<file path="src/rtl/coi2_conv_ctrl.sv">
// coi2_conv_ctrl: conversion sequencer for a second-order cascade-of-integrators decimator
module coi2_conv_ctrl #(
  parameter int OSR_W    = 16,
  parameter int DW       = 32,
  parameter int PIPE_LAT = 2,
  parameter int CNT_W    = 16
) (
  input  logic             clk,
  input  logic             rst_adc,
  input  logic             start,
  input  logic             cont,
  input  logic             stop,
  input  logic             abort,
  input  logic [OSR_W-1:0] cfg_osr,
  input  logic [OSR_W-1:0] cfg_settle,
  input  logic [DW-1:0]    filt_dout,
  output logic             mod_en,
  output logic             filt_clr,
  output logic             busy,
  output logic [DW-1:0]    res_data,
  output logic             res_valid,
  input  logic             res_ready,
  output logic             overrun,
  output logic             cfg_err,
  output logic [CNT_W-1:0] conv_cnt
);
  localparam logic [2:0] S_IDLE   = 3'd0;
  localparam logic [2:0] S_SETTLE = 3'd1;
  localparam logic [2:0] S_CLEAR  = 3'd2;
  localparam logic [2:0] S_INTEG  = 3'd3;
  localparam logic [2:0] S_DRAIN  = 3'd4;
  localparam logic [OSR_W-1:0] ONE        = OSR_W'(1);
  localparam logic [OSR_W-1:0] TWO        = OSR_W'(2);
  localparam logic [OSR_W-1:0] DRAIN_LAST = OSR_W'(PIPE_LAT - 1);
  localparam logic [CNT_W-1:0] CNT_ONE    = CNT_W'(1);

  logic [2:0]       r_state, w_next;
  logic [OSR_W-1:0] r_cnt, r_osr, r_settle;
  logic             r_cont, r_stop;
  logic [DW-1:0]    r_res_data;
  logic             r_res_valid, r_overrun, r_cfg_err;
  logic [CNT_W-1:0] r_conv_cnt;
  logic             w_accept, w_last, w_cap;

  assign w_accept  = r_state == S_IDLE && start && cfg_osr >= TWO && !abort;
  assign w_last    = (r_state == S_SETTLE && r_cnt == r_settle - ONE) ||
                     (r_state == S_INTEG  && r_cnt == r_osr - ONE) ||
                     (r_state == S_DRAIN  && r_cnt == DRAIN_LAST);
  assign w_cap     = r_state == S_DRAIN && w_last && !abort;
  assign mod_en    = r_state == S_SETTLE || r_state == S_CLEAR || r_state == S_INTEG;
  assign filt_clr  = r_state == S_CLEAR;
  assign busy      = r_state != S_IDLE;
  assign res_data  = r_res_data;
  assign res_valid = r_res_valid;
  assign overrun   = r_overrun;
  assign cfg_err   = r_cfg_err;
  assign conv_cnt  = r_conv_cnt;

  // next-state decode; abort overrides everything, a stop seen this cycle also ends continuous mode
  always_comb begin
    w_next = r_state;
    case (r_state)
      S_IDLE:   w_next = w_accept ? (cfg_settle == '0 ? S_CLEAR : S_SETTLE) : S_IDLE;
      S_SETTLE: w_next = w_last ? S_CLEAR : S_SETTLE;
      S_CLEAR:  w_next = S_INTEG;
      S_INTEG:  w_next = w_last ? S_DRAIN : S_INTEG;
      S_DRAIN:  w_next = w_last ? ((r_cont && !(r_stop || stop)) ? S_CLEAR : S_IDLE) : S_DRAIN;
      default:  w_next = S_IDLE;
    endcase
    if (abort) w_next = S_IDLE;
  end

  // state, per-phase cycle counter, latched configuration and the sticky stop request
  always_ff @(posedge clk or posedge rst_adc) begin
    if (rst_adc) begin
      r_state  <= S_IDLE;
      r_cnt    <= '0;
      r_osr    <= '0;
      r_settle <= '0;
      r_cont   <= 1'b0;
      r_stop   <= 1'b0;
    end else begin
      r_state <= w_next;
      r_cnt   <= (w_next == r_state && r_state != S_IDLE) ? r_cnt + ONE : '0;
      r_stop  <= !(abort || r_state == S_IDLE) && (r_stop || stop);
      if (w_accept) begin
        r_osr    <= cfg_osr;
        r_settle <= cfg_settle;
        r_cont   <= cont;
      end
    end
  end

  // result capture with valid/ready handshake, overrun flag, conversion count and config error pulse
  always_ff @(posedge clk or posedge rst_adc) begin
    if (rst_adc) begin
      r_res_data  <= '0;
      r_res_valid <= 1'b0;
      r_overrun   <= 1'b0;
      r_cfg_err   <= 1'b0;
      r_conv_cnt  <= '0;
    end else begin
      r_cfg_err <= r_state == S_IDLE && start && cfg_osr < TWO && !abort;
      if (w_cap) begin
        r_conv_cnt <= r_conv_cnt + CNT_ONE;
        if (!r_res_valid || res_ready) begin
          r_res_data  <= filt_dout;
          r_res_valid <= 1'b1;
        end else begin
          r_overrun <= 1'b1;
        end
      end else if (r_res_valid && res_ready) begin
        r_res_valid <= 1'b0;
      end
    end
  end
endmodule

</file>
<file path="config.mk">
export PLATFORM = ihp-sg13g2
export DESIGN_NAME = coi2_conv_ctrl
export DESIGN_NICKNAME = d
export VERILOG_FILES = /design/src/rtl/coi2_conv_ctrl.sv
export SDC_FILE = /design/constraint.sdc
export NUM_CORES = 1
export LEC_CHECK = 0
export ABC_CLOCK_PERIOD_IN_PS = 2300
export BUFFER_PORTS_ARGS = -buffer_cell sg13g2_buf_1
export CAP_MARGIN = 0
export CORE_UTILIZATION = 50
export DETAILED_ROUTE_END_ITERATION = 12
export GPL_ROUTABILITY_DRIVEN = 1
export PLACE_DENSITY = 0.84
export SETUP_SLACK_MARGIN = 0.05
export SLEW_MARGIN = 30
export SYNTH_ARGS = -nofsm -noshare
export SYNTH_HDL_FRONTEND = slang
export SYNTH_SLANG_ARGS = --single-unit
</file>
<file path="constraint.sdc">
create_clock -name clk -period 2.3 [get_ports clk]
set_input_delay 0.23 -clock clk [delete_from_list [all_inputs] [get_ports clk]]
set_output_delay 0.23 -clock clk [all_outputs]
set_load 0.02 [all_outputs]
</file>
==> flow_summary.toml, run 1 <==
[global_routing]
grt.total_usage = 0.0826
overflow = 0
antenna_found_initial = 0
use_metal2 = 0.202
grt_max_degree = 17
metal3_usage = 0.135
use_metal4 = 0.000893
grt_pass1_vias = 4092
busiest_layer = "Metal2"
grt_first_pass_wirelength_mm = 28.7

[logic_synthesis]
synthFlopType = "dfrbpq_1"
syn_area_mm2 = 0.00966
synth.distinct_cells = 35
syn_area_per_cell_um2 = 20.2
netlist_instances = 479
synth_fp_nets = 550
seq_area_frac_synth = 0.528
ys_ff_latch = 104
yosysWarnings = 1

[run_status]
outcome = "complete, but fails checks"
violations = "max-fanout violations"

[place]
numPlacedInstances = 605
port-buffer-count = 124
place_congestion = 0.573
place_hpwl_mm = 15.2
place_ws_ns = 0.318
place_area_mm2 = 0.0104

[setup_path]
r2r_start = "r_settle[0]$_DFFE_PP0P_"
start_kind = "flip-flop"
crit_required_ns = 2.51
worstRegToRegCells = 9
reg2reg_to = "r_cnt[11]$_DFF_PP0_"
worst_setup_path_end_kind = "flip-flop"
critPathMaxFanout = 8
crit_arrival_ns = 2.21
reg2reg_slack_ns = 0.30
crit_type = "reg -> reg"

[timing]
fmax_ghz = 0.500
fin_crit_ns = 2.00
drv_fanout = 1
fin_crit_sh = 0.869
post-route-worst-setup-slack_ns = 0.302
rsz0062_at_grt = "no"
hold_ws_ns = 0.0734
slew_violations = 0
tightest_slew_ns = 0.266
final-setup-viol-count = 0
finalHoldViolations = 0
fin_tns_setup_ns = 0
final.setup_skew_ns = 0.00672
slew_headroom = 0.894

[clock_tree]
htree_levels = 4
numClockSinks = 104
cts_resized = 0
postCtsSetupRepairBufs = 0
cts_max_path_buffers = 2
cts_buffers = 17
root_buffer = "buf_4"
path_clk_slew_ns = 0.04
clk_latency_ns = 0.34
cts_tree = "built"
cts_hold_buf = 0

[hold_path]
min_path_type = "in -> reg"
hp-start = "cfg_settle[10]"
min_to = "r_settle[10]$_DFFE_PP0P_"
holdPathStages = 3

[detailed_routing]
drc = 0
postRouteAntennaNets = 0
drt_iter0_drc = 233
routedWlPerCell_um = 29.0
first_pass_iters = 4
vias = 3961
wl_mm = 18.3
avgViaCountPerCell = 6.29
wl_metal3_mm = 8.45
wl_metal2_mm = 9.24
wl_metal4_um = 585

[power_and_ir_drop]
seqPwrFrac = 0.657
p_per_area_mw_per_mm2 = 390
total_power_mw = 4.23
internal-power_mw = 3.44
p_sw_uw = 798
vdd_ir_drop_max_v = 0.00288
clkPwrFrac = 0.230
leakage_nw = 559
power_frac_comb = 0.113
netSwitchingFraction = 0.188

[finish]
final_common_cell = "buf_1"
post_route_cells_drive_above_1_share = 0.0444
mostFrequentLayoutCells = "buf_1, dfrbpq_1, mux2_1"
num-nets-final = 695
syn2layout_area_growth_pct = 12.6
final_cell_area_mm2 = 0.0109
utilization = 0.578
final-seq-area_mm2 = 0.00509
fillCellCount = 960
final_cells = 630
multiInputGateArea_mm2 = 0.00411
antenna_cells = 0

[floorplanning]
core_mm2 = 0.0188
die_x_um = 174
dieArea_mm2 = 0.0303
design.portCount = 125
tapCellCount = 0
die_height_um = 174
initial_utilization = 0.513
core.rowCount = 36

[job]
maxCapViolCount = 0
metal layers:
metal   part of all wire  vias to the layer above
Metal5            0.0010                        -
Metal4             0.032                        2
Metal3              0.46                       84
Metal2              0.50                     1820
Metal1                 -                     2055
kinds of logic (layout without fill, tap and decap cells):
logic type	count (synthesis)	after routing	synth area share
AND/OR/NAND/NOR	170	170	0.172
flip-flops	104	104	0.528
multiplexers	71	71	0.134
XOR/XNOR	57	57	0.0857
buffers and inverters	46	197	0.0468
AO/OA/AOI/OAI	31	31	0.0338
worst max-delay path: stages, from the launching register on:
cell and delay, ns:
dfrbpq_1 0.22, or4_1 0.33, nor4_2 0.26, nand2_1 0.19
mux2_1 0.17, a22oi_1 0.14, or4_1 0.14, nand4_1 0.16
buf_1 0.18, nor2_1 0.09
sequential cells by signal, summed over array words and instances (netlist names):
| register | count |
|---|---|
| res_data | 32 |
| conv_cnt | 16 |
| r_cnt | 16 |
| r_osr | 16 |
| r_settle | 16 |
| r_state | 3 |
| cfg_err | 1 |
| overrun | 1 |
| r_cont | 1 |
| r_stop | 1 |
| res_valid | 1 |
synthesized netlist by cell type, types with 12 or more instances:
library cell    n  area share
buf_1          17       0.013
nand2_1        19       0.014
mux2_1         70        0.13
nand3_1        17       0.016
xnor2_1        36       0.054
nor2_1         30       0.023
nor2b_1        15       0.014
xor2_1         21       0.032
nand4_1        14       0.016
nor3_1         15       0.014
inv_1          12      0.0068
nor4_1         13       0.015
dfrbpq_1      104        0.53
power groups by stage:
stage	logic [mW]	clock network [mW]	registers, mW
2_1_floorplan	0.356	0	2.78
3_3_place_gp	0.458	0	2.80
3_5_place_dp	0.475	0	2.81
4_1_cts	0.478	0.988	2.79
5_1_grt	0.526	1.06	2.80
6_report	0.478	0.974	2.78
final cells by class:
type | instances | area share
clock buffers | 17 | 0.0361
inverters | 12 | 0.00601
flip-flops and latches | 104 | 0.469
repair buffers | 160 | 0.107
multi-input cells | 329 | 0.378
clock inverters | 8 | 0.00401
worst max path at each step:
stage,start,endpoint,slack [ns],depth (start not counted)
floorplan,rst_adc,cfg_err$_DFF_PP0_,0.07,1
global placement,r_cnt[2]$_DFF_PP0_,res_data[2]$_DFFE_PP0P_,0.40,8
detailed placement,r_settle[1]$_DFFE_PP0P_,r_cnt[11]$_DFF_PP0_,0.32,9
CTS,r_settle[1]$_DFFE_PP0P_,r_cnt[11]$_DFF_PP0_,0.30,9
global route,r_settle[0]$_DFFE_PP0P_,r_cnt[11]$_DFF_PP0_,0.14,9
finish,r_settle[0]$_DFFE_PP0P_,r_cnt[11]$_DFF_PP0_,0.30,9
No activity file was read; power rests on OpenSTA's default activity.
==> inputs of run 2 (changes only) <==
Settings changed: ABC_AREA set to 1, ABC_CLOCK_PERIOD_IN_PS 2300 to 1900, CORE_MARGIN set to 22, CORE_UTILIZATION 50 to 55, PLACE_DENSITY 0.84 to 0.88.
Clock period 2.3 ns to 1.9 ns, I/O delays scaled along.
==> run 2 against run 1 <==
  * The run ends with max-fanout violations, negative setup slack unresolved
  * Clock skew down 0.0026 ns
  * Final area increased by 12%
  * Wire length is 17% higher
  * Final cell count rose by 33%
  * Hold slack got worse by 0.039 ns
  * Flip-flop and latch count unchanged
==> flow_summary.toml, run 2 <==
[run_status]
outcome = "complete, but fails checks"
violations = "max-fanout violations, negative setup slack"

[floorplanning]
die_height_um = 178
tapCellCount = 0
initial_utilization = 0.558
dieArea_mm2 = 0.0317
die_x_um = 178
design.portCount = 125
core_mm2 = 0.0177
core.rowCount = 35

[timing]
fin_crit_ns = 2.31
rsz0062_at_grt = "yes"
final.setup_skew_ns = 0.00415
fin_crit_sh = 1.22
drv_fanout = 1
fin_tns_setup_ns = -6.42
slew_violations = 0
fmax_ghz = 0.433
tightest_slew_ns = 0.300
final-setup-viol-count = 19
slew_headroom = 0.880
post-route-worst-setup-slack_ns = -0.411
finalHoldViolations = 0

[setup_path]
critPathMaxFanout = 5
worstRegToRegCells = 20
startpoint = "r_osr[1]$_DFFE_PP0P_"
reg2reg_to = "r_cnt[2]$_DFF_PP0_"
cp-endpoint = "r_cnt[2]$_DFF_PP0_"
crit_required_ns = 2.11
start_kind = "flip-flop"
reg2reg_slack_ns = -0.41
r2r_start = "r_osr[1]$_DFFE_PP0P_"
worst_setup_path_end_kind = "flip-flop"
crit_type = "reg -> reg"
crit_arrival_ns = 2.52

[logic_synthesis]
synth.most_common_cell = "dfrbpq_1"
synth_simple_gate_area_share = 0.229
syn_area_per_cell_um2 = 17.1
synthTopCellsByArea = "dfrbpq_1, xnor2_1, mux2_1, nand2_1, nor2_1"
synth_compound_area_frac = 0.0363
synth.distinct_cells = 27
synth_top_area_cell = "dfrbpq_1"
synth_comb_area_leader = "simple AND/OR/NAND/NOR gates"
seq_area_frac_synth = 0.515
synth_xor_area_frac = 0.0866
synthMuxAreaShare = 0.0791
syn_area_mm2 = 0.00989
synthFlopType = "dfrbpq_1"
yosysWarnings = 1
netlist_instances = 579
yosys.area.top_type_share = 0.515
synth_common_cells = "dfrbpq_1, nand2_1, inv_1"
synth_fp_nets = 650
ys_ff_latch = 104

[clock_tree]
cts_tree = "built"
cts_buffers = 17
root_buffer = "buf_4"
numClockSinks = 104
htree_levels = 4
cts_max_path_buffers = 2
clk_latency_ns = 0.34
path_clk_slew_ns = 0.04

[power_and_ir_drop]
vdd_ir_drop_max_v = 0.00642
p_per_area_mw_per_mm2 = 399
leakage_nw = 426

[global_routing]
grt.total_usage = 0.0919
grt_first_pass_wirelength_mm = 33.0
grt_max_degree = 17
antenna_found_initial = 0
grt_pass1_vias = 4901
overflow = 0

[finish]
mostFrequentLayoutCells = "buf_1, dfrbpq_1, nand2_1"
fillCellCount = 796
syn2layout_area_growth_pct = 23.1
largest_reg_flops = 32
multiInputGateArea_mm2 = 0.00435
final_common_cell = "buf_1"
post_route_cells_drive_above_1_share = 0.120
final_cell_area_mm2 = 0.0122
final-seq-area_mm2 = 0.00510
antenna_cells = 0
num-nets-final = 900

[detailed_routing]
wl_metal2_mm = 10.9
wl_metal3_mm = 9.73
routedWlPerCell_um = 25.4
drc = 0
wl_metal4_um = 748
postRouteAntennaNets = 0
first_pass_iters = 4
wl_mm = 21.4
drt_iter0_drc = 265
vias = 4835
avgViaCountPerCell = 5.75

[place]
port-buffer-count = 124
place_area_mm2 = 0.0114
place_congestion = 0.583
place_hpwl_mm = 17.2

[job]
maxCapViolCount = 0

[hold_path]
min_path_type = "in -> reg"
==> run 2: worst min path at each step <==
stage                                   startpoint                       end  cells past startpoint
after floorplan                              abort          r_stop$_DFF_PP0_                      1
after global placement         overrun$_DFFE_PP0P_       overrun$_DFFE_PP0P_                      2
after detailed placement  conv_cnt[15]$_DFFE_PP0P_  conv_cnt[15]$_DFFE_PP0P_                      1
after CTS                            filt_dout[15]  res_data[15]$_DFFE_PP0P_                      2
after global routing                 filt_dout[19]  res_data[19]$_DFFE_PP0P_                      2
final                                filt_dout[15]  res_data[15]$_DFFE_PP0P_                      2
==> run 2: report_power, final <==
part	switching, mW	internal (mW)
registers	0.0506	3.08
clock network	0.564	0.684
logic	0.268	0.214
==> run 2: area by class of cell <==
cell class / count / area share
multi-input combinational: 395 / 0.357
clock buffer: 23 / 0.0358
sequential: 104 / 0.419
clock inverter: 8 / 0.00358
inverter: 62 / 0.0283
timing repair buffer: 249 / 0.156
==> run 2: cells by family after synthesis <==
| logic type | after synthesis |
|---|---|
| compound gates | 39 |
| mux | 43 |
| xor+xnor | 59 |
| simple gates | 254 |
| buf+inv | 80 |
| flops | 104 |
==> run 2: critical path: stages (launching register included) <==
cell	delay, ns
dfrbpq_2	0.19
nor2_2	0.06
nand4_1	0.15
nor3_2	0.15
nand4_1	0.16
buf_2	0.13
nor3_2	0.12
nand4_1	0.12
buf_2	0.12
nand2_2	0.05
nor2_2	0.03
nor3_2	0.12
nand2_2	0.10
nand3_1	0.05
nand3_1	0.14
nand2_2	0.07
nand2_2	0.05
nand2_2	0.04
nand2_2	0.12
buf_2	0.12
nor3_2	0.09
==> run 2: routing by layer <==
metal / vias up / global-route usage / part of all wire
Metal1: 2495 / - / -
Metal2: 2193 / 0.234 / 0.51
Metal3: 147 / 0.143 / 0.45
Metal4: 0 / 0.00160 / 0.035
Metal5: - / 0 / 0
==> run 2: metrics by stage <==
step                total power [mW]  std cells  hold slack [ns]  worst slack [ns]  utilization
floorplan                       3.46        579            0.249            -0.235            -
global placement                3.59        794            0.268            -0.181        0.646
detailed placement              3.62        794            0.274            -0.364        0.646
CTS                             4.87        837           0.0163            -0.314        0.682
global route                    5.02        841          0.00999            -0.588        0.687
finish                          4.86        841           0.0342            -0.411        0.687
==> run 2: timing repair <==
action	in CTS	in global routing
resized for setup	13	18
hold buffers	0	0
pin swaps	3	16
setup buffers	14	10
endpoints found under the setup margin	22	25
==> inputs of run 3 (changes only) <==
Settings changed: TNS_END_PERCENT set to 20.
==> run 3 against run 2 <==
  * The flow still finishes with violations (max-fanout violations, negative setup slack)
  * First-iteration DRC count decreased by 3.0%
  * Sequential power about the same
  * Via count increased by 0.81%
  * Clock power decreased by 6%
  * Hold slack improved by 0.0083 ns
  * Worst setup slack got worse by 0.028 ns
  * Sequential share of layout area increased by 0.60 points
  * Combinational power increased by 3%
==> flow_summary.toml, run 3 (synthesis results as in run 2) <==
[floorplanning]
core.rowCount = 35
dieArea_mm2 = 0.0317
die_x_um = 178
die_height_um = 178
core_mm2 = 0.0177
initial_utilization = 0.558
design.portCount = 125
tapCellCount = 0

[global_routing]
overflow = 0
grt_max_degree = 17
use_metal4 = 0.00726
grt_pass1_vias = 4898
antenna_found_initial = 0
grt.total_usage = 0.0934
grt_first_pass_wirelength_mm = 33.4
metal3_usage = 0.143
use_metal2 = 0.235
busiest_layer = "Metal2"

[power_and_ir_drop]
p_per_area_mw_per_mm2 = 401
total_power_mw = 4.81
vdd_ir_drop_max_v = 0.00569
leakage_nw = 428

[timing]
tightest_slew_ns = 0.253
fmax_ghz = 0.428
final.setup_skew_ns = 0.00899
post-route-worst-setup-slack_ns = -0.439
rsz0062_at_grt = "yes"
finalHoldViolations = 0
fin_crit_sh = 1.23
drv_fanout = 1
final-setup-viol-count = 22
slew_headroom = 0.899
slew_violations = 0
fin_crit_ns = 2.34

[setup_path]
critPathMaxFanout = 7
reg2reg_slack_ns = -0.44
worst_setup_path_end_kind = "flip-flop"
crit_required_ns = 2.10
crit_arrival_ns = 2.54
start_kind = "flip-flop"
crit_type = "reg -> reg"

[job]
maxCapViolCount = 0

[run_status]
outcome = "complete, but fails checks"
violations = "max-fanout violations, negative setup slack"

[clock_tree]
cts_tree = "built"
path_clk_slew_ns = 0.04
htree_levels = 4
clk_latency_ns = 0.34
cts_buffers = 17
cts_hold_buf = 0
numClockSinks = 104
root_buffer = "buf_4"
cts_max_path_buffers = 2

[place]
port-buffer-count = 124
place_ws_ns = -0.237
place_congestion = 0.585
place_hpwl_mm = 17.2

[detailed_routing]
wl_mm = 21.8
postRouteAntennaNets = 0
avgViaCountPerCell = 5.96
drt_iter0_drc = 257
routedWlPerCell_um = 26.6
vias = 4874
first_pass_iters = 5
drc = 0

[finish]
fillCellCount = 831
final_common_cell = "buf_1"
antenna_cells = 0
final-seq-area_mm2 = 0.00510
largest_reg_flops = 32
num-nets-final = 883
post_route_cells_drive_above_1_share = 0.109
multiInputGateArea_mm2 = 0.00435
mostFrequentLayoutCells = "buf_1, dfrbpq_1, inv_1, nand2_1, xnor2_1"
syn2layout_area_growth_pct = 21.3

[hold_path]
min_path_type = "in -> reg"
-- run 3: report_power, final --
part           total [mW]  switching [mW]  internal (mW)
clock                1.18           0.533          0.648
combinational       0.495           0.277          0.218
sequential           3.13          0.0497           3.08
-- run 3: metrics by stage --
| step | hold slack [ns] | cells | setup TNS (ns) | utilization | instance area [µm²] |
|---|---|---|---|---|---|
| 2_1_floorplan | 0.249 | 579 | -3.46 | - | 9890 |
| 3_3_place_gp | 0.271 | 787 | -2.00 | 0.642 | 11400 |
| 3_5_place_dp | 0.290 | 787 | -3.22 | 0.642 | 11400 |
| 4_1_cts | 0.0273 | 815 | -4.56 | 0.674 | 11900 |
| 5_1_grt | 0.00546 | 818 | -12.04 | 0.677 | 12000 |
| 6_report | 0.0425 | 818 | -7.29 | 0.677 | 12000 |
-- run 3: worst paths after layout --
check,startpoint,to,depth (start not counted)
worst max-delay path,r_osr[0]$_DFFE_PP0P_,r_cnt[4]$_DFF_PP0_,19
worst min-delay path,cfg_osr[0],r_osr[0]$_DFFE_PP0P_,2
worst max register to register,r_osr[0]$_DFFE_PP0P_,r_cnt[4]$_DFF_PP0_,19
worst min register to register,conv_cnt[7]$_DFFE_PP0P_,conv_cnt[7]$_DFFE_PP0P_,1
max in group asynchronous,rst_adc,res_data[1]$_DFFE_PP0P_,5
min in group asynchronous,rst_adc,res_data[20]$_DFFE_PP0P_,3
-- run 3: cell type report --
cell class	instances	share of cell area
Sequential cell	104	0.425
Timing Repair Buffer	232	0.147
Clock buffer	17	0.0327
Multi-Input combinational cell	395	0.363
Clock inverter	8	0.00363
Inverter	62	0.0286
-- run 3: critical path: stages (launching register included) --
cell and delay [ns]:
dfrbpq_2 0.19, nor2_2 0.07, nand4_1 0.16, nor3_2 0.16
nand4_1 0.15, buf_2 0.12, nor3_2 0.12, nand3_1 0.14
buf_1 0.09, nand2_1 0.06, xnor2_1 0.06, nor2b_2 0.10
a21oi_2 0.10, nand3_1 0.13, nand2_2 0.07, nand3_1 0.11
nand2_2 0.07, nand2_2 0.10, buf_8 0.11, nor3_2 0.08
-- run 3: repair_timing --
| action | in CTS | in global routing |
|---|---|---|
| setup buffers | 3 | 3 |
| setup endpoints to repair | 28 | 43 |
| pin swaps | 15 | 6 |
| resized for setup | 24 | 6 |
-- run 3: metal layers --
layer   wire (µm)  up-vias
Metal5         24        -
Metal2      10800     2238
Metal3       9740      173
Metal1          -     2455
Metal4       1170        8
